[config.mk]
export PLATFORM = ihp-sg13g2
export DESIGN_NAME = master_out_port
export DESIGN_NICKNAME = d
export VERILOG_FILES = /design/src/rtl/bus_pkg.sv /design/src/rtl/bus_piso.sv /design/src/rtl/master_out_port.sv
export SDC_FILE = /design/constraint.sdc
export NUM_CORES = 1
export LEC_CHECK = 0
export BUFFER_PORTS_ARGS = -buffer_cell sg13g2_buf_4
export CORE_MARGIN = 18
export CORE_UTILIZATION = 30
export DETAILED_ROUTE_END_ITERATION = 12
export GPL_TIMING_DRIVEN = 0
export SLEW_MARGIN = 20
export SYNTH_ARGS = -nofsm -noshare
export SYNTH_HDL_FRONTEND = slang
export SYNTH_SLANG_ARGS = --single-unit
[constraint.sdc]
create_clock -name clk -period 3.6 [get_ports clk]
set_input_delay 0.18 -clock clk [delete_from_list [all_inputs] [get_ports clk]]
set_output_delay 0.18 -clock clk [all_outputs]
set_load 0.03 [all_outputs]
[src/rtl/bus_pkg.sv]
// Shared definitions for the serial system bus (master_out_port / slave_in_port).
// Holds default field widths, the transfer FSM state encoding and the op encoding.
package bus_pkg;

    localparam int ADDR_W_DEF  = 12;
    localparam int DATA_W_DEF  = 8;
    localparam int BURST_W_DEF = 13;

    typedef enum logic [2:0] {
        ST_IDLE = 3'd0,
        ST_REQ  = 3'd1,
        ST_ADDR = 3'd2,
        ST_DATA = 3'd3,
        ST_DONE = 3'd4
    } bus_state_e;

    typedef enum logic {
        OP_READ  = 1'b0,
        OP_WRITE = 1'b1
    } bus_op_e;

    // A request is only meaningful when exactly one op strobe is set.
    function automatic logic op_valid(input logic rd, input logic wr);
        return rd ^ wr;
    endfunction

endpackage

[src/rtl/bus_piso.sv]
// Parallel-in serial-out shift register, LSB-first.
// Ports:
//   clk_i, rst_ni : clock, async active-low reset
//   load_i        : capture din_i (wins over shift_i)
//   shift_i       : advance one bit towards the LSB, zero-fill at the top
//   din_i         : parallel word
//   sout_o        : current LSB (the next bit to be transmitted)
module bus_piso #(
    parameter int W = 8
) (
    input  logic         clk_i,
    input  logic         rst_ni,
    input  logic         load_i,
    input  logic         shift_i,
    input  logic [W-1:0] din_i,
    output logic         sout_o
);

    logic [W-1:0] sr_q;

    always_ff @(posedge clk_i or negedge rst_ni) begin
        if (!rst_ni)      sr_q <= '0;
        else if (load_i)  sr_q <= din_i;
        else if (shift_i) sr_q <= sr_q >> 1;
    end

    assign sout_o = sr_q[0];

endmodule

[src/rtl/master_out_port.sv]
// Transmit side of the serial system bus. Takes a parallel request from the
// master core, handshakes with master_valid/slave_ready, then serializes the
// address (and, for writes, the data beats) LSB-first on tx_addr/tx_data.
// Ports:
//   clk, reset                 : clock, async active-low reset
//   start, read_req, write_req : request strobe and op select
//   addr_in, data_in, burst_in : request fields (data_in re-sampled on data_next)
//   slave_ready                : slave accepts the pending request
//   master_ready               : idle, a start will be accepted
//   master_valid, read_en,
//   write_en, burst            : request presented to the slave
//   tx_addr, tx_data           : serial lines
//   data_next                  : next write beat is captured at the end of this cycle
//   tx_done                    : one-cycle end-of-transaction pulse
// Every output is a flop; the comb block computes next-cycle output values.
module master_out_port
    import bus_pkg::*;
#(
    parameter int ADDR_W  = ADDR_W_DEF,
    parameter int DATA_W  = DATA_W_DEF,
    parameter int BURST_W = BURST_W_DEF
) (
    input  logic               clk,
    input  logic               reset,
    input  logic               start,
    input  logic               read_req,
    input  logic               write_req,
    input  logic [ADDR_W-1:0]  addr_in,
    input  logic [DATA_W-1:0]  data_in,
    input  logic [BURST_W-1:0] burst_in,
    input  logic               slave_ready,
    output logic               master_ready,
    output logic               master_valid,
    output logic               read_en,
    output logic               write_en,
    output logic [BURST_W-1:0] burst,
    output logic               tx_addr,
    output logic               tx_data,
    output logic               data_next,
    output logic               tx_done
);

    localparam int CNT_W = $clog2(ADDR_W + 1);
    localparam logic [CNT_W-1:0] A_LAST = CNT_W'(ADDR_W - 1);
    localparam logic [CNT_W-1:0] D_LAST = CNT_W'(DATA_W - 1);

    bus_state_e         state_q, state_d;
    bus_op_e            op_q, op_d;
    logic [CNT_W-1:0]   bit_q, bit_d;
    logic [BURST_W-1:0] beats_q, beats_d;   // beats still to send after the current one

    logic               ready_q, ready_d;
    logic               valid_q, valid_d;
    logic               rd_q, rd_d;
    logic               wr_q, wr_d;
    logic [BURST_W-1:0] burst_q, burst_d;
    logic               tx_addr_q, tx_addr_d;
    logic               tx_data_q, tx_data_d;
    logic               dnext_q, dnext_d;
    logic               done_q, done_d;

    logic               a_load, a_shift, a_sout;
    logic               d_load, d_shift, d_sout;
    logic [DATA_W-1:0]  d_load_val;
    logic               is_wr;

    bus_piso #(.W(ADDR_W)) u_addr_piso (
        .clk_i   (clk),
        .rst_ni  (reset),
        .load_i  (a_load),
        .shift_i (a_shift),
        .din_i   (addr_in),
        .sout_o  (a_sout)
    );

    bus_piso #(.W(DATA_W)) u_data_piso (
        .clk_i   (clk),
        .rst_ni  (reset),
        .load_i  (d_load),
        .shift_i (d_shift),
        .din_i   (d_load_val),
        .sout_o  (d_sout)
    );

    assign is_wr = (op_q == OP_WRITE);

    always_ff @(posedge clk or negedge reset) begin
        if (!reset) begin
            state_q   <= ST_IDLE;
            op_q      <= OP_READ;
            bit_q     <= '0;
            beats_q   <= '0;
            ready_q   <= 1'b1;
            valid_q   <= 1'b0;
            rd_q      <= 1'b0;
            wr_q      <= 1'b0;
            burst_q   <= '0;
            tx_addr_q <= 1'b0;
            tx_data_q <= 1'b0;
            dnext_q   <= 1'b0;
            done_q    <= 1'b0;
        end else begin
            state_q   <= state_d;
            op_q      <= op_d;
            bit_q     <= bit_d;
            beats_q   <= beats_d;
            ready_q   <= ready_d;
            valid_q   <= valid_d;
            rd_q      <= rd_d;
            wr_q      <= wr_d;
            burst_q   <= burst_d;
            tx_addr_q <= tx_addr_d;
            tx_data_q <= tx_data_d;
            dnext_q   <= dnext_d;
            done_q    <= done_d;
        end
    end

    always_comb begin
        state_d    = state_q;
        op_d       = op_q;
        bit_d      = bit_q;
        beats_d    = beats_q;
        ready_d    = 1'b0;
        valid_d    = 1'b0;
        rd_d       = 1'b0;
        wr_d       = 1'b0;
        burst_d    = burst_q;
        tx_addr_d  = 1'b0;
        tx_data_d  = 1'b0;
        done_d     = 1'b0;
        a_load     = 1'b0;
        a_shift    = 1'b0;
        d_load     = 1'b0;
        d_shift    = 1'b0;
        d_load_val = data_in;

        unique case (state_q)
            ST_IDLE: begin
                ready_d = 1'b1;
                if (start && op_valid(read_req, write_req)) begin
                    state_d = ST_REQ;
                    op_d    = write_req ? OP_WRITE : OP_READ;
                    beats_d = burst_in;
                    burst_d = burst_in;
                    a_load  = 1'b1;
                    d_load  = 1'b1;
                    ready_d = 1'b0;
                    valid_d = 1'b1;
                    rd_d    = read_req;
                    wr_d    = write_req;
                end
            end
            ST_REQ: begin
                if (slave_ready) begin
                    state_d   = ST_ADDR;
                    bit_d     = '0;
                    tx_addr_d = a_sout;
                    a_shift   = 1'b1;
                    tx_data_d = is_wr & d_sout;
                    d_shift   = 1'b1;
                end else begin
                    valid_d = 1'b1;
                    rd_d    = ~is_wr;
                    wr_d    = is_wr;
                end
            end
            ST_ADDR: begin
                if (bit_q == A_LAST) begin
                    if (is_wr && beats_q != '0) begin
                        // Next beat is taken straight from data_in so its bit 0
                        // goes out without a gap; the PISO keeps the rest.
                        state_d    = ST_DATA;
                        bit_d      = '0;
                        beats_d    = beats_q - BURST_W'(1);
                        d_load     = 1'b1;
                        d_load_val = data_in >> 1;
                        tx_data_d  = data_in[0];
                    end else begin
                        state_d = ST_DONE;
                        done_d  = 1'b1;
                    end
                end else begin
                    bit_d     = bit_q + CNT_W'(1);
                    tx_addr_d = a_sout;
                    a_shift   = 1'b1;
                    // Write data rides along with the address for its first DATA_W bits.
                    if (is_wr && bit_q < D_LAST) begin
                        tx_data_d = d_sout;
                        d_shift   = 1'b1;
                    end
                end
            end
            ST_DATA: begin
                if (bit_q == D_LAST) begin
                    if (beats_q != '0) begin
                        bit_d      = '0;
                        beats_d    = beats_q - BURST_W'(1);
                        d_load     = 1'b1;
                        d_load_val = data_in >> 1;
                        tx_data_d  = data_in[0];
                    end else begin
                        state_d = ST_DONE;
                        done_d  = 1'b1;
                    end
                end else begin
                    bit_d     = bit_q + CNT_W'(1);
                    tx_data_d = d_sout;
                    d_shift   = 1'b1;
                end
            end
            ST_DONE: begin
                state_d = ST_IDLE;
                ready_d = 1'b1;
            end
            default: begin
                state_d = ST_IDLE;
                ready_d = 1'b1;
            end
        endcase

        // data_next is registered, so it is raised one edge early: whenever the
        // coming cycle is the last bit of a write beat that has a successor.
        dnext_d = (op_d == OP_WRITE) && (beats_d != '0) &&
                  (((state_d == ST_ADDR) && (bit_d == A_LAST)) ||
                   ((state_d == ST_DATA) && (bit_d == D_LAST)));
    end

    assign master_ready = ready_q;
    assign master_valid = valid_q;
    assign read_en      = rd_q;
    assign write_en     = wr_q;
    assign burst        = burst_q;
    assign tx_addr      = tx_addr_q;
    assign tx_data      = tx_data_q;
    assign data_next    = dnext_q;
    assign tx_done      = done_q;

endmodule

[ihp-sg13g2_excerpts/config.mk]
# Some lines of ihp-sg13g2/config.mk
# A value set with ?= is a default, which the design's own settings replace.
export DONT_USE_CELLS += \
sg13g2_lgcp_1 \
sg13g2_sighold \
sg13g2_slgcp_1 \
sg13g2_dfrbp_2
export IO_PLACER_V ?= Metal2
export IO_PLACER_H ?= Metal3
export CORE_MARGIN ?= 17.5
export PLACE_DENSITY ?= 0.65
export MIN_ROUTING_LAYER    ?= Metal2
export MAX_ROUTING_LAYER    ?= Metal5
[ihp-sg13g2_excerpts/tech.lef]
# Some lines of ihp-sg13g2/lef/sg13g2_tech.lef
LAYER Metal2
  TYPE ROUTING ;
  DIRECTION VERTICAL ;
  PITCH 0.48 ;
  WIDTH 0.20 ;
END Metal2
LAYER Metal3
  TYPE ROUTING ;
  DIRECTION HORIZONTAL ;
  PITCH 0.42 ;
  WIDTH 0.20 ;
END Metal3
LAYER Metal4
  TYPE ROUTING ;
  DIRECTION VERTICAL ;
  PITCH 0.48 ;
  WIDTH 0.20 ;
END Metal4
LAYER Metal5
  TYPE ROUTING ;
  DIRECTION HORIZONTAL ;
  PITCH 0.42 ;
  WIDTH 0.20 ;
END Metal5
# Some lines of ihp-sg13g2/lef/sg13g2_stdcell.lef
SITE CoreSite
  CLASS CORE ;
  SIZE 0.48 BY 3.78 ;
END CoreSite
[ihp-sg13g2_excerpts/setRC.tcl]
# Some lines of ihp-sg13g2/setRC.tcl
# kohm/um and pF/um, for estimates until the routed wires are extracted.
set_layer_rc -layer Metal2 -resistance 2.53519E-03 -capacitance 1.69121E-04
set_layer_rc -layer Metal3 -resistance 1.54329E-03 -capacitance 1.82832E-04
set_layer_rc -layer Metal4 -resistance 6.31424E-04 -capacitance 1.66454E-04
set_layer_rc -layer Metal5 -resistance 6.84051E-04 -capacitance 8.57431E-05
set_wire_rc -signal -resistance 2.07259E-03 -capacitance 1.73072E-04
set_wire_rc -clock -resistance 2.48603E-03 -capacitance 1.44812E-04
[ihp-sg13g2_excerpts/cells.lib]
/* Excerpt of the cell library that the flow read, with its values unchanged. Cells: for some kinds
   of gate, the type with the most instances after synthesis (run 1). It also covers part of the
   worst setup path after layout (run 1). Delay tables are given for some arcs of that path, cut to
   the rows and columns near its slews and loads. Everything else is left out. */
/* ihp-sg13g2/lib/sg13g2_stdcell_typ_1p20V_25C.lib */
library (sg13g2_stdcell_typ_1p20V_25C) {
  delay_model : table_lookup;
  capacitive_load_unit (1,pf);
  leakage_power_unit : "1pW";
  time_unit : "1ns";
  voltage_unit : "1V";
  nom_temperature : 25;
  nom_voltage : 1.2;
  operating_conditions (sg13g2_stdcell_typ_1p20V_25C) {
    process : 1;
    temperature : 25;
    voltage : 1.2;
  }
  lu_table_template (TIMING_DELAY_7x7ds1) {
    variable_1 : input_net_transition;
    variable_2 : total_output_net_capacitance;
  }
  cell (sg13g2_a21oi_1) {
    area : 9.072;
    pin (Y) {
      direction : "output";
      function : "!((A1*A2)+B1)";
      max_capacitance : 0.3;
      timing () {
        related_pin : "A2";
        timing_sense : negative_unate;
        timing_type : combinational;
        cell_fall (TIMING_DELAY_7x7ds1) {
          index_1 ("0.0966, 0.174, 0.3294, 0.6408");
          index_2 ("0.001, 0.0234, 0.039");
          values ( \
            "0.0725252, 0.175583, 0.240124", \
            "0.0914559, 0.207923, 0.275062", \
            "0.117786, 0.261257, 0.336195", \
            "0.153592, 0.344823, 0.436272" \
          );
        }
      }
    }
    pin (A1) {
      direction : "input";
      capacitance : 0.00301392;
      rise_capacitance : 0.00298592;
      fall_capacitance : 0.00304192;
    }
    pin (A2) {
      direction : "input";
      capacitance : 0.00304949;
      rise_capacitance : 0.00309582;
      fall_capacitance : 0.00300316;
    }
    pin (B1) {
      direction : "input";
      capacitance : 0.00287829;
      rise_capacitance : 0.0029488;
      fall_capacitance : 0.00280779;
    }
  }
  cell (sg13g2_a22oi_1) {
    area : 10.8486;
    cell_leakage_power : 138.865;
    pin (Y) {
      direction : "output";
      function : "!((A1*A2)+(B1*B2))";
      max_capacitance : 0.3;
    }
    pin (A1) {
      direction : "input";
      capacitance : 0.00310361;
      rise_capacitance : 0.00308057;
      fall_capacitance : 0.00312665;
    }
    pin (A2) {
      direction : "input";
      capacitance : 0.00309569;
      rise_capacitance : 0.00314706;
      fall_capacitance : 0.00304433;
    }
    pin (B1) {
      direction : "input";
      capacitance : 0.00303787;
      rise_capacitance : 0.00317505;
      fall_capacitance : 0.0029007;
    }
    pin (B2) {
      direction : "input";
      capacitance : 0.00301539;
      rise_capacitance : 0.00307879;
      fall_capacitance : 0.002952;
    }
  }
  cell (sg13g2_and3_1) {
    area : 12.7008;
    pin (X) {
      direction : "output";
      function : "(A*B*C)";
      max_capacitance : 0.3;
      timing () {
        related_pin : "C";
        timing_sense : positive_unate;
        timing_type : combinational;
        cell_rise (TIMING_DELAY_7x7ds1) {
          index_1 ("0.0186, 0.0966, 0.174");
          index_2 ("0.001, 0.0234");
          values ( \
            "0.102966, 0.178324", \
            "0.132, 0.208011", \
            "0.152779, 0.230248" \
          );
        }
      }
    }
    pin (A) {
      direction : "input";
      capacitance : 0.00253572;
      rise_capacitance : 0.0025286;
      fall_capacitance : 0.00254283;
    }
    pin (B) {
      direction : "input";
      capacitance : 0.00251441;
      rise_capacitance : 0.00255653;
      fall_capacitance : 0.00247229;
    }
    pin (C) {
      direction : "input";
      capacitance : 0.00252248;
      rise_capacitance : 0.00257661;
      fall_capacitance : 0.00246835;
    }
  }
  cell (sg13g2_buf_2) {
    area : 9.072;
    pin (X) {
      direction : "output";
      function : "A";
      max_capacitance : 0.6;
      timing () {
        related_pin : "A";
        timing_sense : positive_unate;
        timing_type : combinational;
        cell_rise (TIMING_DELAY_7x7ds1) {
          index_1 ("0.0186, 0.0966");
          index_2 ("0.001, 0.0468, 0.078");
          values ( \
            "0.0560683, 0.126202, 0.169967", \
            "0.0935084, 0.164723, 0.20844" \
          );
        }
      }
    }
    pin (A) {
      direction : "input";
      capacitance : 0.00261926;
      rise_capacitance : 0.002663;
      fall_capacitance : 0.00257552;
    }
  }
  cell (sg13g2_dfrbpq_1) {
    area : 48.9888;
    cell_leakage_power : 510.516;
    pin (Q) {
      direction : "output";
      function : "IQ";
      max_capacitance : 0.3;
      timing () {
        related_pin : "CLK";
        timing_sense : non_unate;
        timing_type : rising_edge;
        cell_fall (TIMING_DELAY_7x7ds1) {
          index_1 ("0.0186, 0.0966");
          index_2 ("0.001, 0.0234");
          values ( \
            "0.154285, 0.209118", \
            "0.191894, 0.246853" \
          );
        }
      }
    }
    pin (CLK) {
      direction : "input";
      capacitance : 0.00276968;
      rise_capacitance : 0.00296935;
      fall_capacitance : 0.00253673;
    }
    pin (D) {
      direction : "input";
      capacitance : 0.00141962;
      rise_capacitance : 0.00140953;
      fall_capacitance : 0.00142972;
    }
    pin (RESET_B) {
      direction : "input";
      capacitance : 0.00508666;
      rise_capacitance : 0.00509659;
      fall_capacitance : 0.00507838;
    }
    ff (IQ,IQN) {
      clear : "RESET_B'";
      clocked_on : "CLK";
      next_state : "D";
    }
  }
  cell (sg13g2_nand2_1) {
    area : 7.2576;
    cell_leakage_power : 81.2456;
    pin (Y) {
      direction : "output";
      function : "!(A*B)";
      max_capacitance : 0.3;
    }
    pin (A) {
      direction : "input";
      capacitance : 0.00288593;
      rise_capacitance : 0.00292764;
      fall_capacitance : 0.00284422;
    }
    pin (B) {
      direction : "input";
      capacitance : 0.00297812;
      rise_capacitance : 0.00309603;
      fall_capacitance : 0.0028602;
    }
  }
  cell (sg13g2_nand4_1) {
    area : 10.8864;
    pin (Y) {
      direction : "output";
      function : "!(A*B*C*D)";
      max_capacitance : 0.3;
      timing () {
        related_pin : "A";
        timing_sense : negative_unate;
        timing_type : combinational;
        cell_rise (TIMING_DELAY_7x7ds1) {
          index_1 ("0.0186, 0.0966, 0.174, 0.3294");
          index_2 ("0.001, 0.0234, 0.039");
          values ( \
            "0.0272544, 0.0907524, 0.133989", \
            "0.0525253, 0.133998, 0.17854", \
            "0.0650716, 0.168484, 0.217994", \
            "0.0814472, 0.222153, 0.284059" \
          );
        }
      }
    }
    pin (A) {
      direction : "input";
      capacitance : 0.00287103;
      rise_capacitance : 0.00290247;
      fall_capacitance : 0.00283958;
    }
    pin (B) {
      direction : "input";
      capacitance : 0.00301034;
      rise_capacitance : 0.00310698;
      fall_capacitance : 0.00291369;
    }
    pin (C) {
      direction : "input";
      capacitance : 0.00302907;
      rise_capacitance : 0.00313842;
      fall_capacitance : 0.00291972;
    }
    pin (D) {
      direction : "input";
      capacitance : 0.00299934;
      rise_capacitance : 0.00312127;
      fall_capacitance : 0.00287742;
    }
  }
  cell (sg13g2_nor3_1) {
    area : 9.072;
    pin (Y) {
      direction : "output";
      function : "!(A+B+C)";
      max_capacitance : 0.3;
      timing () {
        related_pin : "B";
        timing_sense : negative_unate;
        timing_type : combinational;
        cell_rise (TIMING_DELAY_7x7ds1) {
          index_1 ("0.0966, 0.174");
          index_2 ("0.001, 0.0234, 0.039");
          values ( \
            "0.0964829, 0.298894, 0.436026", \
            "0.112423, 0.325133, 0.462346" \
          );
        }
      }
    }
    pin (A) {
      direction : "input";
      capacitance : 0.00301098;
      rise_capacitance : 0.00297013;
      fall_capacitance : 0.00305182;
    }
    pin (B) {
      direction : "input";
      capacitance : 0.00302226;
      rise_capacitance : 0.00301265;
      fall_capacitance : 0.00303188;
    }
    pin (C) {
      direction : "input";
      capacitance : 0.00289876;
      rise_capacitance : 0.00297618;
      fall_capacitance : 0.00282134;
    }
  }
  cell (sg13g2_o21ai_1) {
    area : 9.072;
    cell_leakage_power : 126.64;
    pin (Y) {
      direction : "output";
      function : "!((A1+A2)*B1)";
      max_capacitance : 0.3;
    }
    pin (A1) {
      direction : "input";
      capacitance : 0.00337155;
      rise_capacitance : 0.00346418;
      fall_capacitance : 0.00327892;
    }
    pin (A2) {
      direction : "input";
      capacitance : 0.0033406;
      rise_capacitance : 0.00352754;
      fall_capacitance : 0.00315366;
    }
    pin (B1) {
      direction : "input";
      capacitance : 0.00320963;
      rise_capacitance : 0.00329962;
      fall_capacitance : 0.00311964;
    }
  }
}
# [Yosys cells after proc, flatten, opt, wreduce, memory -nomap -nowiden]
# Cells that the tools add are included.
[totals] regBits=62 out_inout_bits=21
[classes] addsub=2 order_cmp=1 n_eq_ne=9 n_mux=70 n_bitwise=3 n_reduce_logical=15
[op_table] operator="13-bit 2-to-1 mux" n=5
[op_table] operator="8-bit 2-to-1 mux" n=6
[op_table] operator="13-bit case mux with 3 select lines" n=1
[op_table] operator="1-bit 2-to-1 mux" n=32
[op_table] operator="13-bit nonzero test" n=2
[op_table] operator="12-bit 2-to-1 mux" n=2
[op_table] operator="4-bit 2-to-1 mux" n=5
[op_table] operator="3-bit 2-to-1 mux" n=6
[op_table] operator="8-bit case mux with 2 select lines" n=1
[op_table] operator="1-bit case mux with 2 select lines" n=7
[op_table] operator="13-bit by 1-bit subtractor with 13-bit output (second input constant)" n=1
[op_table] operator="3-bit by 2-bit equality test with 1-bit output (second input constant)" n=4
[op_table] operator="3-bit case mux with 4 select lines" n=1
[op_table] operator="4-bit case mux with 3 select lines" n=1
[op_table] operator="1-bit case mux with 3 select lines" n=3
[op_table] operator="4-bit by 3-bit equality test with 1-bit output (second input constant)" n=2
[op_table] operator="4-bit equality test (second input constant)" n=2
[op_table] operator="1-bit logical AND" n=7
[op_table] operator="4-bit by 1-bit adder with 4-bit output (second input constant)" n=1
[op_table] operator="4-bit by 3-bit less-than comparator with 1-bit output (second input constant)" n=1
[op_table] operator="2-bit nonzero test" n=2
[op_table] operator="3-bit by 1-bit equality test with 1-bit output (second input constant)" n=1
[op_table] operator="3-bit logical NOT" n=1
[op_table] operator="3-bit OR reduction" n=1
[op_table] operator="other kinds (5)" n=5

# [Depth between registers and ports, before layout]
# Gate-level depths: netlist (run 1).
[logic_depth] word_depth=9 depth_mapped=10

# [Cells and area by module]
# From an unflattened synthesis (run 1), not the netlist that was laid out.
[unflattened] hier_cells=335 area_unflattened_um2=6017.9
[modules_own_cells] mod="master_out_port" n_inst=1 cells_per_inst=269 area_each_um2=4216.2 seq_area_each_um2=2008.5
[modules_own_cells] mod="bus_piso at u_addr_piso" n_inst=1 cells_per_inst=39 area_each_um2=1070.5 seq_area_each_um2=587.9
[modules_own_cells] mod="bus_piso at u_data_piso" n_inst=1 cells_per_inst=27 area_each_um2=731.2 seq_area_each_um2=391.9

# [Worst setup path after synthesis (run 1)]
# Ideal clock, no wire load.
[synth_path] path_kind="register to register" startpoint="register beats_q[0]" endpoint="register dnext_q (netlist: data_next)" setup_time_ps=132 arrival_time_ps=1361 required_ps=3468 setup_slack_ps=2107 stages_incl_launch_ff=8 cell_sequence="dfrbpq_1 > nor4_2 > and4_1 > nor3_2 > a221oi_1 > nand4_1 > nor4_2 > a221oi_1"
[synth_via] elab_chain_len=9 elab_cells_between_ends=29
[synth_rtl] item="start, declared" line_no="master_out_port.sv:50" text="logic [BURST_W-1:0] beats_q, beats_d;"
[synth_rtl] item="start signal, assigned" line_no="master_out_port.sv:106" text="beats_q <= beats_d;"
[synth_rtl] item="parallel branches: the longest is 8 deep, another holds 13-bit by 1-bit subtractor with 13-bit output"
[synth_rtl] item="1-bit logical AND (*)" line_no="master_out_port.sv:224" text="dnext_d = (op_d == OP_WRITE) && (beats_d != '0) &&"
[synth_rtl] item="via dnext_d" line_no="master_out_port.sv:59" text="logic dnext_q, dnext_d;"
[synth_rtl] item="end signal, assigned" line_no="master_out_port.sv:114" text="dnext_q <= dnext_d;"
[synth_rtl] item="end, declared" line_no="master_out_port.sv:59"
# Mark *: on every way through the listed nets, which the timed path passes.
# A chain may end at the register's enable or synchronous reset.

# [The excerpt's cells in the synthesized netlist (run 1)]
[synth_cells_by_type] cell_type="nand2_1" n=65 total_area_um2=471.7
[synth_cells_by_type] cell_type="dfrbpq_1" n=61 total_area_um2=2988.3
[synth_cells_by_type] cell_type="a22oi_1" n=23 total_area_um2=249.5
[synth_cells_by_type] cell_type="o21ai_1" n=22 total_area_um2=199.6
[synth_cells_by_type] cell_type="a21oi_1" n=17 total_area_um2=154.2
[synth_cells_by_type] cell_type="nand4_1" n=11 total_area_um2=119.8
[synth_cells_by_type] cell_type="buf_2" n=7 total_area_um2=63.5
[synth_cells_by_type] cell_type="nor3_1" n=7 total_area_um2=63.5
[synth_cells_by_type] cell_type="and3_1" n=4 total_area_um2=50.8
[synth_cells_by_type] cell_type="types not in the excerpt (20)" n=146 total_area_um2=1547.7
[synth_cells_by_type] cell_type="all cells" n=363 total_area_um2=5908.6

# [Slew, load and delay along the final worst setup path (run 1)]
# Loads are pin plus wire capacitance. Wire resistance can move a delay away from a plain table lookup.
[layout_launch] path_kind="register to register" launch_clk_at_ns=0.2890
[layout_arcs] cell_type="dfrbpq_1" pins="CLK->Q" edge_in_out="rise->fall" input_wire_delay_ns=0.0000 input_slew_ns=0.0266 fanout=3 load_cap_pF=0.0153 arc_delay_ns=0.1932 t_out_ns=0.4822
[layout_arcs] cell_type="buf_2" pins="A->X" edge_in_out="fall->fall" input_wire_delay_ns=0.0001 input_slew_ns=0.0551 fanout=3 load_cap_pF=0.0140 arc_delay_ns=0.0956 t_out_ns=0.5779
[layout_arcs] cell_type="buf_1" pins="A->X" edge_in_out="fall->fall" input_wire_delay_ns=0.0002 input_slew_ns=0.0344 fanout=8 load_cap_pF=0.0362 arc_delay_ns=0.1432 t_out_ns=0.7213
[layout_arcs] cell_type="nor3_1" pins="B->Y" edge_in_out="fall->rise" input_wire_delay_ns=0.0001 input_slew_ns=0.1172 fanout=2 load_cap_pF=0.0093 arc_delay_ns=0.1768 t_out_ns=0.8982
[layout_arcs] cell_type="and3_1" pins="C->X" edge_in_out="rise->rise" input_wire_delay_ns=0.0000 input_slew_ns=0.1550 fanout=1 load_cap_pF=0.0118 arc_delay_ns=0.1846 t_out_ns=1.0829
[layout_arcs] cell_type="buf_2" pins="A->X" edge_in_out="rise->rise" input_wire_delay_ns=0.0002 input_slew_ns=0.0670 fanout=5 load_cap_pF=0.0222 arc_delay_ns=0.1120 t_out_ns=1.1951
[layout_arcs] cell_type="buf_4" pins="A->X" edge_in_out="rise->rise" input_wire_delay_ns=0.0002 input_slew_ns=0.0560 fanout=3 load_cap_pF=0.0180 arc_delay_ns=0.1048 t_out_ns=1.3001
[layout_arcs] cell_type="buf_1" pins="A->X" edge_in_out="rise->rise" input_wire_delay_ns=0.0001 input_slew_ns=0.0357 fanout=8 load_cap_pF=0.0488 arc_delay_ns=0.1930 t_out_ns=1.4931
[layout_arcs] cell_type="buf_1" pins="A->X" edge_in_out="rise->rise" input_wire_delay_ns=0.0013 input_slew_ns=0.2033 fanout=3 load_cap_pF=0.0194 arc_delay_ns=0.1647 t_out_ns=1.6591
[layout_arcs] cell_type="buf_1" pins="A->X" edge_in_out="rise->rise" input_wire_delay_ns=0.0001 input_slew_ns=0.0888 fanout=8 load_cap_pF=0.0439 arc_delay_ns=0.2026 t_out_ns=1.8619
[layout_arcs] cell_type="a21oi_1" pins="A2->Y" edge_in_out="rise->fall" input_wire_delay_ns=0.0012 input_slew_ns=0.1839 fanout=2 load_cap_pF=0.0136 arc_delay_ns=0.1592 t_out_ns=2.0223
[layout_arcs] cell_type="nand4_1" pins="A->Y" edge_in_out="fall->rise" input_wire_delay_ns=0.0002 input_slew_ns=0.1109 fanout=1 load_cap_pF=0.0051 arc_delay_ns=0.0704 t_out_ns=2.0930
[layout_arcs] cell_type="nor4_1" pins="D->Y" edge_in_out="rise->fall" input_wire_delay_ns=0.0000 input_slew_ns=0.0631 fanout=1 load_cap_pF=0.0109 arc_delay_ns=0.0679 t_out_ns=2.1610
[layout_arcs] cell_type="a221oi_1" pins="B2->Y" edge_in_out="fall->rise" input_wire_delay_ns=0.0003 input_slew_ns=0.0783 fanout=1 load_cap_pF=0.0086 arc_delay_ns=0.1973 t_out_ns=2.3585
[layout_path_end] arrival_time_ns=2.3587 required_ns=3.7305 setup_slack_ns=1.3718

==> results of run 1 <==
-- per-layer routing --
metal   GRT usage, %  vias to the layer above  wire length [um]
Metal1             -                     1569                 -
Metal2          15.8                     1517              6860
Metal3          10.3                      116              6440
Metal4             0                        4               646
Metal5             0                        -                32
-- cells in the mapped netlist, drive strengths merged (11+ instances only) --
cell type and n:
nor2b 11, o21ai 22, nor2 15, a22oi 23, nand3 33, dfrbpq 61, mux2 11, inv 13
buf 19, nand4 11, and2 12, a21oi 17, nand2 65
-- worst max path at each step --
stage / slack, ns / start / end
floorplan: 2.11 / beats_q[0] / data_next
global placement: 1.52 / beats_q[0] / data_next
detailed placement: 1.36 / tx_done / data_next
CTS: 1.35 / tx_done / data_next
global route: 1.14 / tx_done / data_next
finish: 1.37 / tx_done / data_next
-- cell usage in the layout, fill, tap and decap left out, drive strengths merged --
master	n
a21o	6
nor4	8
nor2	15
nor3	9
and2	12
a22oi	23
or4	2
a221oi	9
o21ai	22
and4	2
mux2	11
dfrbpq	61
xor2	1
nand4	11
nand2	65
nand3b	4
inv	16
nand3	33
and3	4
buf	122
nor2b	11
or2	1
a21oi	17
nand2b	4
-- worst reg2reg max path, stage by stage (launching register included) --
cell and delay [ns]:
dfrbpq_1 0.19, buf_2 0.10, buf_1 0.14, nor3_1 0.18
and3_1 0.18, buf_2 0.11, buf_4 0.10, buf_1 0.19
buf_1 0.17, buf_1 0.20, a21oi_1 0.16, nand4_1 0.07
nor4_1 0.07, a221oi_1 0.20
-- flip-flops by register name, summed over array words and instances, names as in the netlist --
register and cells:
beats_q 13, bit_q 4, burst 13, data_next 1, is_wr 1, master_ready 1, master_valid 1, read_en 1
state_q 2, tx_addr 1, tx_data 1, tx_done 1, u_addr_piso.sr_q 12, u_data_piso.sr_q 8, write_en 1
-- cell families (layout without fill, tap and decap cells) --
kind of cell | count (synthesis) | count (layout) | share of synthesized area (%)
simple gates | 181 | 181 | 27.6
buf+inv | 32 | 138 | 4.48
xor+xnor | 1 | 1 | 0.246
flops | 61 | 61 | 50.6
compound gates | 77 | 77 | 13.7
mux | 11 | 11 | 3.38
-- power by group --
group | internal [uW] | total (uW) | switching, uW
combinational | 23.3 | 42.4 | 19.0
sequential | 906 | 907 | 1.46
clock | 666 | 925 | 258
-- metrics by stage --
| step | hold WS (ns) | power, uW | instances | area (um^2) | setup slack (ns) |
|---|---|---|---|---|---|
| detailed placement | 0.266 | 958 | 449 | 6960 | 1.36 |
| global placement | 0.265 | 954 | 422 | 6770 | 1.52 |
| global route | 0.0277 | 1930 | 469 | 7730 | 1.14 |
| finish | 0.0493 | 1870 | 469 | 7730 | 1.37 |
| CTS | 0.0327 | 1890 | 469 | 7730 | 1.35 |
| floorplan | 0.255 | 918 | 363 | 5910 | 2.11 |
-- area by class of cell --
cell class / instances / area [um^2]
inverter: 13 / 70.8
fill: 1178 / 11300
sequential: 61 / 2990
buffer: 19 / 194
clock inverter: 3 / 16.3
timing repair buffer: 86 / 1050
clock buffer: 17 / 749
multi-input combinational: 270 / 2660
==> Implementation_results.wiki, run 1 <==
{| class="wikitable"
! Metric !! Value
|-
| Category of the worst setup path capture point || register
|-
| Total via count after detailed routing || about 3200
|-
| Worst endpoint required time || ~3.7 ns
|-
| Die span in x || roughly 180 um
|-
| Fraction of final layout cells sized beyond drive strength 1 || 20.3%
|-
| Hold wc startpoint || addr_in[11]
|-
| Number of hold violations in the final report || 0
|-
| Number of max-fanout violations in the final report || 1
|-
| Worst clock skew || 0.00395 ns
|-
| Largest net degree at the start of global routing || 17
|-
| Static Leakage || about 0.76 uW
|-
| Total power per unit cell area || approximately 240 nW/um^2
|-
| Post-CTS Setup Repair Bufs || 0
|-
| Ports placed on the boundary || 60
|-
| Failing checks || fanout limit
|-
| Count of warnings emitted by yosys || 1
|-
| Total number of clock tree sinks || between 60 and 70
|-
| Crit Path Class || register to register
|-
| Worst reg2reg setup slack || 1.37 ns
|-
| Largest cells by area after synthesis || dfrbpq_1 51%, nand2_1 8.0%, nand3_1 5.1%
|-
| Post-synthesis net count || between 400 and 500
|-
| Dominant synthesized flop cell || dfrbpq_1
|-
| Wire length after detailed routing || about 14 mm
|-
| Initial drt markers || between 200 and 250
|-
| Post-synthesis register bit count || around 60
|-
| Depth of the CTS H-tree || 4
|-
| Number of placement rows || 36
|-
| Cell count along the critical path || 13
|-
| GP Congestion || between 0.4 and 0.5
|-
| Highest Clock Rate || 449 MHz
|-
| Number of global-route vias before repair || between 3000 and 4000
|-
| Aggregate negative setup slack || 0 ns
|-
| Data arrival, critical path || around 2.4 ns
|-
| Remaining global-route overflow || 0
|-
| Shortest clock period the worst path allows after layout || approximately 2.2 ns
|-
| Area of the die || about 31000 um^2
|-
| Layout-stage area growth over the synthesis result || 30.8%
|-
| Worst reg2reg startpoint || tx_done
|-
| CP Cell Sequence || buf_2 > buf_1 > nor3_1 > and3_1 > buf_2 > buf_4 > buf_1 > buf_1 > buf_1 > a21oi_1 > nand4_1 > nor4_1 > a221oi_1
|-
| First-pass GRT wire length || about 22 mm
|-
| Slew headroom || 81.9%
|-
| Status || finished, violations left
|-
| Peak supply drop || between 3000 and 4000 uV
|-
| PostCTS Resize Cnt || 0
|-
| Unrepaired setup endpoints after global routing || no
|-
| Pre-Repair DR Iteration Count || 4
|-
| Worst Path Max Fanout || 8
|-
| Mapped Area || 5910 um^2
|-
| Largest area contributor in the synthesized netlist || dfrbpq_1
|-
| Count of port buffers added during placement || 59
|-
| GR Util All Layers || around 6.4%
|-
| Most repeated library cell on the critical path || buf_1
|-
| Longest individual stage delay on the worst path || 0.20 ns
|-
| Synthesized area per cell || 16.3 um^2
|-
| RR Endpoint || data_next
|-
| Number of pins exceeding their max-slew limit in the final report || 0
|-
| Tightest Pin Transition || 0.454 ns
|-
| Post-synth top area share || 50.6%
|-
| Antenna violation net count after detailed routing || 0
|-
| Number of setup violations in the final report || 0
|-
| Count of unique library cells instantiated by Yosys || 29
|-
| Quantity of hold-fixing buffers added after cts || 0
|-
| CTS tree || done
|-
| Terminating pin of the worst hold path || u_addr_piso.sr_q[11]
|-
| Area of the core region || 19000 um^2
|-
| Well tap count || 0
|-
| DIE HEIGHT || approximately 180 um
|-
| Path type of the worst min-delay path || primary input to register
|-
| Worst Reg-to-Reg Cells || 13
|-
| Latest clock arrival within the worst-skew pair || ~0.29 ns
|-
| Worst-path clk slew || approximately 0.030 ns
|-
| Initial antenna violation count || 0
|-
| Final Util || 40.7%
|-
| Diode count || 0
|-
| Post-DP HPWL || approximately 11 mm
|-
| Buf/Inv on CP || 7
|-
| CP max stage cell || buf_1
|-
| Final Net Count || between 500 and 600
|-
| Number of cells on the worst hold path || 3
|-
| Crit start category || register
|-
| Proportion of synthesized chip area in sequential cells || 50.6%
|-
| Fin crit share || around 62%
|-
| Per-cell via count in the routed design || 6.84
|-
| Max-cap check violation count || 0
|-
| Clock tree buffer depth || 2
|-
| CTS Root Buffer Type || buf_8
|-
| Gate Count Post-Synth || about 360
|-
| Number of buffers added by the clock tree synthesis step || 17
|-
| Initial Utilization || 31.1%
|-
| DRC viols || 0
|-
| Cell family contributing the most delay on the critical path || buffers and inverters
|-
| Average wire per standard cell || about 30 um
|}
Note: power is estimated with default switching activity, not from simulation.
==> run 2: changes to the inputs <==
==> constraint.sdc (replaced) <==
create_clock -name clk -period 1.92 [get_ports clk]
set_input_delay 0.096 -clock clk [delete_from_list [all_inputs] [get_ports clk]]
set_output_delay 0.096 -clock clk [all_outputs]
set_load 0.03 [all_outputs]
==> Implementation_results.wiki, run 2 (synthesis gave the netlist of run 1 again) <==
{| class="wikitable"
! Metric !! Value
|-
| Status || finished, violations left
|-
| Failing checks || fanout limit
|-
| Crit Path Class || primary input to register
|-
| Final Util || 44.6% (+3.9 points)
|-
| Number of pins exceeding their max-slew limit in the final report || 0 (unchanged)
|-
| Layout-stage area growth over the synthesis result || 43.4%
|-
| Remaining global-route overflow || 0 (unchanged)
|-
| Area of the die || 31100 um^2 (unchanged)
|-
| Aggregate negative setup slack || 0 ns (unchanged)
|-
| Fin crit share || between 90% and 100%
|-
| Clock tree buffer depth || 2 (unchanged)
|-
| Shortest clock period the worst path allows after layout || about 1.8 ns
|-
| Worst clock skew || 0.00510 ns (+0.00115 ns)
|-
| Highest Clock Rate || 553 MHz
|-
| Unrepaired setup endpoints after global routing || no
|-
| Average wire per standard cell || 28.5 um (-4.4%)
|-
| Net switching share of the total power || 14.8% (-0.034 points)
|-
| Per-cell via count in the routed design || 6.68 (-2.2%)
|-
| Number of buffers added by the clock tree synthesis step || 17 (unchanged)
|-
| Fillers || 1113 (-5.5%)
|-
| Share of total power in combinational logic || 3.4% (+1.1 points)
|-
| GR Util All Layers || 6.48% (+0.11 points)
|-
| Slew headroom || 86.9% (+5.0 points)
|-
| Dpl ws || -0.318 ns (-1.68 ns)
|-
| Max-cap check violation count || 0 (unchanged)
|-
| Clock network fraction of design power || 48.7% (-0.6 points)
|-
| Worst-path clk slew || 0.03 ns (about the same)
|-
| Path type of the worst min-delay path || primary input to register
|-
| Total number of clock tree sinks || 61 (unchanged)
|-
| Number of setup violations in the final report || 0 (unchanged)
|-
| Worst endpoint required time || 2.07 ns (-1.66 ns)
|-
| Capturing instance or port of the critical path || u_addr_piso.sr_q[2]
|-
| Sum of Metal4 wire segment lengths after detailed routing || 905 um (+40%)
|-
| Pre-Repair DR Iteration Count || 4 (unchanged)
|-
| Worst reg2reg startpoint || beats_q[1]
|-
| Metal3 WL post-DR || 6.35 mm (-1.3%)
|-
| Tightest Pin Transition || 0.330 ns (-0.125 ns)
|-
| Fraction of final layout cells sized beyond drive strength 1 || 23.3% (+3.0 points)
|-
| Hold slack final || 0.00594 ns (-0.0433 ns)
|-
| Largest net degree at the start of global routing || 17 (unchanged)
|-
| Category of the worst setup path capture point || register
|-
| Diode count || 0 (unchanged)
|-
| Launch point of the worst path || read_req
|-
| Initial drt markers || 287 (+19%)
|-
| Initial antenna violation count || 0 (unchanged)
|-
| Final Net Count || 549 (+8.3%)
|-
| Worst Reg-to-Reg Cells || 11 (-2)
|-
| Die span in x || 176 um (unchanged)
|-
| Worst Path Max Fanout || 8 (unchanged)
|-
| First-pass GRT wire length || 22.7 mm (+2.2%)
|-
| Area of the core region || 19000 um^2 (unchanged)
|-
| Antenna violation net count after detailed routing || 0 (unchanged)
|-
| Peak supply drop || 4910 uV (+29%)
|-
| Static Leakage || 0.731 uW (-3.7%)
|-
| Worst reg2reg setup slack || 0.13 ns (-1.24 ns)
|-
| DRC viols || 0 (unchanged)
|-
| GP Congestion || 0.499 (unchanged)
|-
| Leading cell type in the layout, fill and taps excluded || buf_4
|-
| DIE HEIGHT || 176 um (unchanged)
|-
| Tot Pwr || 3550 uW (+90%)
|-
| Count of port buffers added during placement || 59 (unchanged)
|-
| Well tap count || 0 (unchanged)
|-
| Wire length after detailed routing || 14.6 mm (+4.1%)
|-
| Metal2 routed wirelength after detailed routing || 7.19 mm (+4.9%)
|-
| Number of global-route vias before repair || 3358 (+3.6%)
|-
| CTS tree || done
|-
| Latest clock arrival within the worst-skew pair || 0.29 ns (about the same)
|-
| RR Endpoint || data_next
|-
| Depth of the CTS H-tree || 4 (unchanged)
|-
| Ports placed on the boundary || 60 (unchanged)
|-
| Number of placement rows || 36 (unchanged)
|-
| Crit start category || primary input
|-
| Part of the power in registers || 47.9% (-0.5 points)
|-
| Total power per unit cell area || 419 nW/um^2 (+73%)
|-
| Switching power summed over all nets || 527 uW (+89%)
|-
| Data arrival, critical path || 1.96 ns (-0.40 ns)
|-
| Number of max-fanout violations in the final report || 1 (unchanged)
|-
| Post-DP HPWL || 10.9 mm (unchanged)
|-
| Initial Utilization || 31.1% (unchanged)
|-
| Commonest non-fill, non-tap cells in the layout || 71 x buf_4, 65 x nand2_1, 55 x dfrbpq_1
|-
| Total via count after detailed routing || 3416 (+6.6%)
|-
| Worst setup margin || 0.112 ns (-1.26 ns)
|-
| CTS Root Buffer Type || buf_8
|-
| Internal power contribution || 3020 uW (+90%)
|-
| Number of hold violations in the final report || 0 (unchanged)
|}
[run 2: routing by layer]
metal,up-vias,part of all wire [%],GRT usage (%)
Metal1,1657,-,-
Metal2,1597,49,16.4
Metal3,153,44,10.2
Metal4,9,6.2,0
Metal5,-,0.71,0
[run 2: cell type report]
| class | instances | area (um^2) | share of cell area [%] |
|---|---|---|---|
| buffer | 18 | 201 | 2.38 |
| clock buffer | 17 | 749 | 8.84 |
| clock inverter | 3 | 16.3 | 0.193 |
| inverter | 13 | 70.8 | 0.835 |
| multi-input combinational | 270 | 2720 | 32.0 |
| sequential | 61 | 3000 | 35.4 |
| timing repair buffer | 129 | 1720 | 20.3 |
[run 2: how the worst min path moves through the flow]
stage / startpoint / end / cells past startpoint
floorplan: reset / beats_q[0] / 0
global placement: addr_in[3] / u_addr_piso.sr_q[3] / 3
detailed placement: addr_in[11] / u_addr_piso.sr_q[11] / 3
CTS: burst_in[10] / burst[10] / 2
global route: data_in[4] / u_data_piso.sr_q[3] / 3
finish: data_in[4] / u_data_piso.sr_q[3] / 3
[run 2: worst max-delay path, cell delays in order]
cell and delay [ns]:
dlygate4sd3_1 0.35, buf_4 0.10, xor2_1 0.23, and3_2 0.22, buf_8 0.08, buf_4 0.09
buf_4 0.12, buf_2 0.12, buf_8 0.10, buf_1 0.09, buf_1 0.19, nand2_1 0.11
o21ai_1 0.06
[run 2: stage by stage]
stage               cell area [um^2]  cells
floorplan                       5910    363
global placement                6770    422
detailed placement              6960    449
CTS                             8220    498
global route                    8480    511
finish                          8480    511
[run 2: timing repair]
action / in CTS / in global routing
hold buffers: 26 / 5
gates resized for setup: 11 / 24
setup buffers: 3 / 9
pin swaps: 4 / 9
setup endpoints to repair: 20 / 18
hold endpoints to repair: 26 / 5
[run 2: power groups by stage]
stage / clock [uW] / sequential, uW / combinational, uW
6_report: 1730 / 1700 / 120
3_3_place_gp: 0 / 1710 / 74.3
5_1_grt: 1830 / 1700 / 129
3_5_place_dp: 0 / 1710 / 80.8
2_1_floorplan: 0 / 1720 / 5.99
4_1_cts: 1760 / 1700 / 115
==> run 3: changes to the inputs <==
--- a/config.mk
+++ b/config.mk
@@ -5,11 +5,12 @@
 export SDC_FILE = /design/constraint.sdc
 export NUM_CORES = 1
 export LEC_CHECK = 0
-export BUFFER_PORTS_ARGS = -buffer_cell sg13g2_buf_4
+export BUFFER_PORTS_ARGS = -buffer_cell sg13g2_buf_2
 export CORE_MARGIN = 18
 export CORE_UTILIZATION = 30
 export DETAILED_ROUTE_END_ITERATION = 12
 export GPL_TIMING_DRIVEN = 0
+export RECOVER_POWER = 50
 export SLEW_MARGIN = 20
 export SYNTH_ARGS = -nofsm -noshare
 export SYNTH_HDL_FRONTEND = slang
==> Implementation_results.wiki, run 3 (synthesis gave the netlist of run 1 again) <==
{| class="wikitable"
! Metric !! Value
|-
| Pre-Repair DR Iteration Count || 4 (unchanged)
|-
| Total via count after detailed routing || 3288 (-3.7%)
|-
| Category of the worst setup path capture point || register
|-
| Worst endpoint required time || 2.06 ns (about the same)
|-
| Non-filler instance count after layout || 514 (+0.59%)
|-
| Status || finished, violations left
|-
| Capturing instance or port of the critical path || data_next
|-
| Antenna violation net count after detailed routing || 0 (unchanged)
|-
| Worst-path clk slew || 0.03 ns (about the same)
|-
| Static Leakage || 0.743 uW (+1.7%)
|-
| Internal power contribution || 3000 uW (-0.85%)
|-
| Number of setup violations in the final report || 1 (+1)
|-
| Share of total power in combinational logic || 2.6% (-0.8 points)
|-
| Total power per unit cell area || 435 nW/um^2 (+3.8%)
|-
| Per-cell via count in the routed design || 6.40 (-4.3%)
|-
| Shortest clock period the worst path allows after layout || 1.92 ns (+0.116 ns)
|-
| Failing checks || fanout limit, setup timing
|-
| Part of the power in registers || 48.6% (+0.7 points)
|-
| CP Cell Sequence || nor4_2 > buf_4 > buf_8 > and4_2 > nor3_2 > a221oi_1 > nand4_1 > nor4_2 > a221oi_1
|-
| RR Endpoint || data_next
|-
| Largest net degree at the start of global routing || 17 (unchanged)
|-
| Initial Utilization || 31.1% (unchanged)
|-
| Wire length after detailed routing || 14.1 mm (-3.0%)
|-
| Clock network fraction of design power || 48.8% (about the same)
|-
| Number of pins exceeding their max-slew limit in the final report || 0 (unchanged)
|-
| Peak supply drop || 5900 uV (+20%)
|-
| Fraction of final layout cells sized beyond drive strength 1 || 20.4% (-2.9 points)
|-
| Aggregate negative setup slack || -0.00469 ns (-0.00469 ns)
|-
| Latest clock arrival within the worst-skew pair || 0.29 ns (about the same)
|-
| Number of global-route vias before repair || 3244 (-3.4%)
|-
| Final standard cell area without fillers || 8050 um^2 (-5.0%)
|-
| Die span in x || 176 um (unchanged)
|-
| Number of buffers added by the clock tree synthesis step || 17 (unchanged)
|-
| DIE HEIGHT || 176 um (unchanged)
|-
| CTS tree || done
|-
| Tightest Pin Transition || 0.346 ns (+0.0166 ns)
|-
| Worst Path Max Fanout || 6 (-2)
|-
| Number of max-fanout violations in the final report || 1 (unchanged)
|-
| Final Net Count || 552 (+0.55%)
|-
| Worst reg2reg setup slack || -0.005 ns (-0.13 ns)
|-
| Layout-stage area growth over the synthesis result || 36.3%
|-
| GR Util All Layers || 6.13% (-0.34 points)
|-
| Placement Cell Area || 6640 um^2 (-4.6%)
|-
| Diode count || 0 (unchanged)
|-
| Highest Clock Rate || 520 MHz (-6.0%)
|-
| Post-DP HPWL || 10.6 mm (-2.1%)
|-
| Number of hold violations in the final report || 0 (unchanged)
|-
| Slew headroom || 86.2% (-0.66 points)
|-
| First-pass GRT wire length || 21.5 mm (-5.5%)
|-
| Depth of the CTS H-tree || 4 (unchanged)
|-
| Average wire per standard cell || 27.5 um (-3.5%)
|-
| Initial drt markers || 207 (-28%)
|-
| Data arrival, critical path || 2.06 ns (+0.10 ns)
|-
| Switching power summed over all nets || 505 uW (-4.2%)
|-
| Area of the die || 31100 um^2 (unchanged)
|-
| Remaining global-route overflow || 0 (unchanged)
|-
| Net switching share of the total power || 14.4% (-0.43 points)
|-
| CTS Root Buffer Type || buf_8
|-
| Max-cap check violation count || 0 (unchanged)
|-
| Worst reg2reg startpoint || beats_q[2]
|-
| Hold wc startpoint || burst_in[9]
|-
| Ports placed on the boundary || 60 (unchanged)
|-
| Initial antenna violation count || 0 (unchanged)
|-
| Clock tree buffer depth || 2 (unchanged)
|-
| Count of port buffers added during placement || 59 (unchanged)
|-
| Crit Path Class || register to register
|-
| Total number of clock tree sinks || 61 (unchanged)
|-
| Crit start category || register
|-
| Well tap count || 0 (unchanged)
|-
| Fin crit share || 100% (+6.1 points)
|-
| Number of placement rows || 36 (unchanged)
|-
| Inst Count DP || 449 (unchanged)
|-
| Commonest non-fill, non-tap cells in the layout || 65 x nand2_1, 58 x buf_2, 57 x dfrbpq_1
|-
| Launch point of the worst path || beats_q[2]
|-
| GP Congestion || 0.502 (+0.64%)
|-
| Leading cell type in the layout, fill and taps excluded || nand2_1
|-
| Longest individual stage delay on the worst path || 0.24 ns (-0.11 ns)
|-
| CP max stage cell || nor4_2
|-
| Worst Reg-to-Reg Cells || 9 (-2)
|-
| Unrepaired setup endpoints after global routing || yes
|-
| Path type of the worst min-delay path || primary input to register
|-
| Area of the core region || 19000 um^2 (unchanged)
|-
| Worst clock skew || 0.00363 ns (-0.00147 ns)
|-
| DRC viols || 0 (unchanged)
|-
| Worst setup margin || -0.00469 ns (-0.116 ns)
|}
## run 3: cell types whose count changed in the layout (fill, tap and decap cells not counted), moves of 2 or more
| cell | previous run | this run |
|---|---|---|
| dfrbpq_2 | 6 | 4 |
| buf_1 | 35 | 54 |
| buf_4 | 71 | 13 |
| buf_2 | 7 | 58 |
| dlygate4sd3_1 | 31 | 23 |
| dfrbpq_1 | 55 | 57 |
## run 3: how the worst min path moves through the flow
stage / end / slack [ns] / cells after the start
6_report: burst[9] / 0.01 / 2
3_3_place_gp: u_addr_piso.sr_q[11] / 0.26 / 3
4_1_cts: burst[1] / 0.002 / 2
5_1_grt: burst[9] / 0.001 / 2
3_5_place_dp: u_addr_piso.sr_q[1] / 0.26 / 3
2_1_floorplan: beats_q[0] / 0.19 / 0
## run 3: layer usage
layer | vias to the layer above | global-route usage [%] | wire length, um
Metal3 | 148 | 9.96 | 6360
Metal4 | 0 | 0.393 | 909
Metal1 | 1658 | - | -
Metal2 | 1482 | 14.8 | 6860
Metal5 | - | 0 | 0
## run 3: final cells by class
type                       instances  area (um^2)
fill                            1147        11000
inverter                          13         70.8
multi-input combinational        270         2690
buffer                            19          201
sequential                        61         3000
timing repair buffer             131         1330
clock inverter                     3         16.3
clock buffer                      17          749
## run 3: repair_timing
action | 4_1_cts | 5_1_grt
setup endpoints to repair | 15 | 19
endpoints found under the hold margin | 23 | 0
setup buffers | 3 | 19
hold buffers | 23 | 0
pin swaps | 8 | 15
gates resized for setup | 13 | 15
## run 3: through the flow
stage | setup WS [ns] | power [uW] | util, % | hold WS [ns]
after global placement | -0.156 | 1770 | 33.9 | 0.259
after detailed placement | -0.303 | 1780 | 34.9 | 0.262
after global routing | -0.104 | 3590 | 42.4 | 0.00110
after floorplan | 0.427 | 1720 | - | 0.192
after CTS | 0.0196 | 3530 | 41.4 | 0.00235
final | -0.00469 | 3500 | 42.4 | 0.0139
## run 3: worst max-delay path, delay by kind of cell, from the launching register on
kind | cells | cell delay [ns]
AOI/OAI and AO/OA | 2 | 0.38
DFF | 1 | 0.20
and+or+nand+nor | 5 | 0.96
buffers and inverters | 2 | 0.23
## run 3: power groups by stage
| stage | clock network (uW) | logic (uW) | registers (uW) |
|---|---|---|---|
| global route | 1790 | 101 | 1700 |
| global placement | 0 | 56.3 | 1720 |
| floorplan | 0 | 5.99 | 1720 |
| detailed placement | 0 | 62.7 | 1710 |
| CTS | 1740 | 91.7 | 1700 |
| finish | 1710 | 92.8 | 1700 |
